### config.mk
export PLATFORM = ihp-sg13g2
export DESIGN_NAME = awmc_input_conditioner
export DESIGN_NICKNAME = d
export VERILOG_FILES = /design/src/rtl/awmc_pkg.sv /design/src/rtl/awmc_debounce.sv /design/src/rtl/awmc_input_conditioner.sv
export SDC_FILE = /design/constraint.sdc
export NUM_CORES = 1
export LEC_CHECK = 0
export BUFFER_PORTS_ARGS = -buffer_cell sg13g2_buf_2
export CORE_MARGIN = 25
export CORE_UTILIZATION = 30
export CTS_BUF_LIST = sg13g2_buf_4
export DETAILED_ROUTE_END_ITERATION = 6
export GPL_TIMING_DRIVEN = 0
export PLACE_DENSITY_LB_ADDON = 0.3
export SLEW_MARGIN = 10
export SYNTH_ARGS = -nofsm -noshare
export SYNTH_HDL_FRONTEND = slang
export SYNTH_HIERARCHICAL = 1
export SYNTH_SLANG_ARGS = --single-unit
### constraint.sdc
create_clock -name c_in -period 1 [get_ports c_in]
set_input_delay 0.25 -clock c_in [delete_from_list [all_inputs] [get_ports c_in]]
set_output_delay 0.25 -clock c_in [all_outputs]
set_load 0.005 [all_outputs]
### src/rtl/awmc_pkg.sv
// Shared AWMC definitions: default front-end timing and the controller stage encodings
// used by every stage downstream of the input conditioner.
package awmc_pkg;

    localparam int AWMC_TICK_DIV  = 50;
    localparam int AWMC_DB_CYCLES = 4;

    typedef enum logic [2:0] {
        AWMC_FILL  = 3'b000,
        AWMC_WASH  = 3'b001,
        AWMC_RINSE = 3'b010,
        AWMC_SPIN  = 3'b011,
        AWMC_STOP  = 3'b100,
        AWMC_IDLE  = 3'b111
    } awmc_stage_t;

endpackage

### src/rtl/awmc_debounce.sv
// Two-flop synchronizer followed by a consecutive-difference debouncer for one
// asynchronous panel input. The stable level only follows after DB_CYCLES agreeing cycles.
module awmc_debounce
    import awmc_pkg::*;
#(
    parameter  int DB_CYCLES = AWMC_DB_CYCLES,
    localparam int DW        = $clog2(DB_CYCLES + 1)
) (
    input  logic c_in,
    input  logic reset,
    input  logic raw,
    output logic stable
);

    logic          sync1;
    logic          sync2;
    logic [DW-1:0] cnt;

    always_ff @(posedge c_in or negedge reset) begin
        if (!reset) begin
            sync1 <= 1'b0;
            sync2 <= 1'b0;
        end else begin
            sync1 <= raw;
            sync2 <= sync1;
        end
    end

    // Any cycle of agreement with the stable value restarts the count.
    always_ff @(posedge c_in or negedge reset) begin
        if (!reset) begin
            cnt    <= '0;
            stable <= 1'b0;
        end else if (sync2 == stable) begin
            cnt <= '0;
        end else if (cnt == DW'(DB_CYCLES - 1)) begin
            cnt    <= '0;
            stable <= sync2;
        end else begin
            cnt <= cnt + DW'(1);
        end
    end

endmodule

### src/rtl/awmc_input_conditioner.sv
// Panel front-end for the AWMC controller: debounced lid/pause levels, a start request
// stretched to the next controller tick, and the slow tick used as the controller's enable.
module awmc_input_conditioner
    import awmc_pkg::*;
#(
    parameter  int TICK_DIV  = AWMC_TICK_DIV,
    parameter  int DB_CYCLES = AWMC_DB_CYCLES,
    localparam int TW        = $clog2(TICK_DIV)
) (
    input  logic c_in,
    input  logic reset,
    input  logic start_btn,
    input  logic pause_btn,
    input  logic lid_raw,
    output logic tick,
    output logic start,
    output logic pause,
    output logic lid
);

    logic [TW-1:0] tick_cnt;
    logic          stable_start;
    logic          stable_pause;
    logic          stable_lid;
    logic          prev_stable_start;
    logic          start_latch;
    logic          rise;

    awmc_debounce #(.DB_CYCLES(DB_CYCLES)) u_db_start (
        .c_in   (c_in),
        .reset  (reset),
        .raw    (start_btn),
        .stable (stable_start)
    );

    awmc_debounce #(.DB_CYCLES(DB_CYCLES)) u_db_pause (
        .c_in   (c_in),
        .reset  (reset),
        .raw    (pause_btn),
        .stable (stable_pause)
    );

    awmc_debounce #(.DB_CYCLES(DB_CYCLES)) u_db_lid (
        .c_in   (c_in),
        .reset  (reset),
        .raw    (lid_raw),
        .stable (stable_lid)
    );

    // tick is registered, so it lands one cycle after the counter's last value.
    always_ff @(posedge c_in or negedge reset) begin
        if (!reset) begin
            tick_cnt <= '0;
            tick     <= 1'b0;
        end else begin
            tick <= (tick_cnt == TW'(TICK_DIV - 1));
            if (tick_cnt == TW'(TICK_DIV - 1)) begin
                tick_cnt <= '0;
            end else begin
                tick_cnt <= tick_cnt + TW'(1);
            end
        end
    end

    assign rise = stable_start & ~prev_stable_start;

    // Set has priority over the tick clear so a press arriving on a tick cycle is
    // still delivered on the following tick.
    always_ff @(posedge c_in or negedge reset) begin
        if (!reset) begin
            prev_stable_start <= 1'b0;
            start_latch       <= 1'b0;
        end else begin
            prev_stable_start <= stable_start;
            if (rise && !stable_pause) begin
                start_latch <= 1'b1;
            end else if (tick) begin
                start_latch <= 1'b0;
            end
        end
    end

    assign start = start_latch;
    assign pause = stable_pause;
    assign lid   = stable_lid;

endmodule

==> impl_metrics.tcl <==
set metrics [dict create \
    cts_sinks 27 \
    cts_resized 0 \
    fmax_mhz 1300 \
    wl_metal3_um 1020 \
    die_h_um 129 \
    report.final.slew_viol_count 0 \
    arrival_ps 520 \
    ff2ff_path_depth 3 \
    min_path_type "in -> reg" \
    io_pins 9 \
    yosys_warnings 6 \
    max_slew_margin_pct 91.1 \
    cts_tree "built" \
    drt-metal2-wl_um 1350 \
    grt_overflow 0 \
    vias 586 \
    startpoint_type "register" \
    gp_congestion 0.442 \
    tapCellCount 0 \
    postLayoutSetupSlackWorst_ps 232 \
    antenna_found_initial 0 \
    drv_fanout 0 \
    tightest_slew_ps 222 \
    period_minus_slack_ps 768 \
    cp_num_buf_inv 1 \
    path_class "reg -> out" \
    place_ws_ps 149 \
    dpl_cell_area_um2 2000 \
    clk_pin_slew_ps 50 \
    synth_flop_cell "dfrbpq_1" \
    cp.required_ps 750 \
    final_nets 107 \
    fin_setup_tns_ps 0 \
    numCtsBuffers 5 \
    dieWidth_um 129 \
    ir_drop_v 0.00513 \
    drcViolationCount 0 \
    route.metal4.wl_um 0 \
    power_leakage_nw 250 \
    hold_violations 0 \
    synth_area_um2 1890 \
    top_layer_used "Metal3" \
    grt_usage_pct 2.11 \
    status "finished, final reports clean" \
    r2r_start "tick_cnt[0]$_DFF_PN0_" \
    cts-root-buf "buf_4" \
    place_hpwl_um 1780 \
    synthCells 82 \
    antenna_left 0 \
    cts_setup_buffers 0 \
    finish.utilization_pct 35.0 \
    htree_levels 2 \
    first_pass_iters 4 \
    worstSetupEndpointType "output pin" \
    drt_iter0_drc 23 \
    ys_seq_area_share_pct 69.8 \
    power_mw 2.44 \
    diodes 0 \
    slowest_stage "dfrbpq_1" \
    core-area_um2 5950 \
    clockBufferDepth 2 \
    wl_per_cell_um 23.4 \
    rsz0062_at_grt "false" \
    drt-total-wl_um 2370 \
    critical_path.top_delay_family "flip-flops" \
    insertion_delay_ps 190 \
    rows 20 \
    min-delay-start "lid_raw" \
    rrSetupSlack_ps 260 \
    initial_core_util_pct 31.8 \
    clock_skew_ps 2.82 \
    ys_types 19 \
    port_buffers 8 \
    grt_pass1_vias 602 \
    power_density_nw_per_um2 1170 \
    fp.dieArea_um2 16800 \
    postSynthNetCount 87 \
    layout_commonest_cell "dfrbpq_1" \
    max_stage_delay_ps 230 \
    r2r-end "tick_cnt[5]$_DFF_PN0_" \
    drive_gt1_share_pct 15.8 \
    grt_max_degree 9 \
    via_per_inst 5.80 \
    avgSynthCellArea_um2 23.1 \
    min_delay_path_depth 1 \
    whs_endpoint "u_db_lid/sync1$_DFF_PN0_" \
    crit_fanout 4 \
    worstPathCellList "buf_2" \
    ys_seq_elements 27 \
    ctsHoldBuffers 0 \
    mostFrequentLayoutCells "dfrbpq_1 (27), xnor2_1 (8), buf_2 (8), inv_1 (7), nor2_1 (7)" \
    min_period_over_period_pct 76.8 \
    fin_area_um2 2080 \
    max_cap_violations 0 \
    setup_viol 0 \
    syn_to_final_growth_pct 9.87 \
    grt_pass1_wl_um 3740 \
]
==> state kept, by name, summed over array words and instances, names as in the netlist, 3 cells and up <==
signal and flops:
u_db_start/cnt 3, u_db_lid/cnt 3, tick_cnt 6, u_db_pause/cnt 3
==> per-layer routing <==
layer   global-route usage (%)  vias up
Metal1                       -      334
Metal2                    5.51      252
Metal3                    3.20        0
Metal4                       0        0
Metal5                       0        -
==> worst max path at each step <==
stage                                  startpoint                        end  slack (ps)  cells after the start
floorplan                   tick_cnt[1]$_DFF_PN0_      tick_cnt[4]$_DFF_PN0_         360                      3
global placement                            reset  u_db_lid/cnt[2]$_DFF_PN0_         200                      1
detailed placement                          reset   u_db_lid/sync1$_DFF_PN0_         150                      3
CTS                 u_db_pause/stable$_DFFE_PN0P_                      pause         220                      1
global route        u_db_pause/stable$_DFFE_PN0P_                      pause         200                      1
finish              u_db_pause/stable$_DFFE_PN0P_                      pause         230                      1
==> final cells by class <==
class | instances | area (um2)
timing repair buffer | 13 | 109
clock inverter | 1 | 5.44
sequential | 27 | 1320
multi-input combinational | 49 | 539
inverter | 6 | 32.7
fill | 381 | 3870
clock buffer | 5 | 72.6
==> where the power goes <==
group | switching, mW | internal [mW]
registers | 0.0995 | 1.69
clock network | 0.217 | 0.188
logic | 0.0995 | 0.149
==> metrics by stage <==
step / hold slack [ps] / instances
floorplan: 184 / 82
global placement: 184 / 90
detailed placement: 186 / 95
CTS: 133 / 101
global route: 125 / 101
finish: 139 / 101
==> synth_stat cells, drive strengths merged (2+ instances only) <==
| cell | count | area (um2) |
|---|---|---|
| inv | 6 | 32.7 |
| o21ai | 4 | 36.3 |
| and2 | 5 | 45.4 |
| a221oi | 2 | 29.0 |
| mux2 | 3 | 54.4 |
| nor3 | 5 | 52.6 |
| nand2 | 3 | 21.8 |
| xnor2 | 8 | 116 |
| nor2 | 7 | 50.8 |
| dfrbpq | 27 | 1320 |
| nand3b | 3 | 38.1 |
| nand2b | 4 | 41.7 |
==> cells by family (layout without fill, tap and decap cells) <==
group	Yosys count	in the layout	share of synthesized area, %
and+or+nand+nor	31	31	15.5
DFF	27	27	69.8
xor gates and xnor gates	8	8	6.13
AOI/OAI and AO/OA	7	7	3.93
buffers and inverters	6	25	1.72
muxes	3	3	2.87
(Power assumes the default switching activity.)
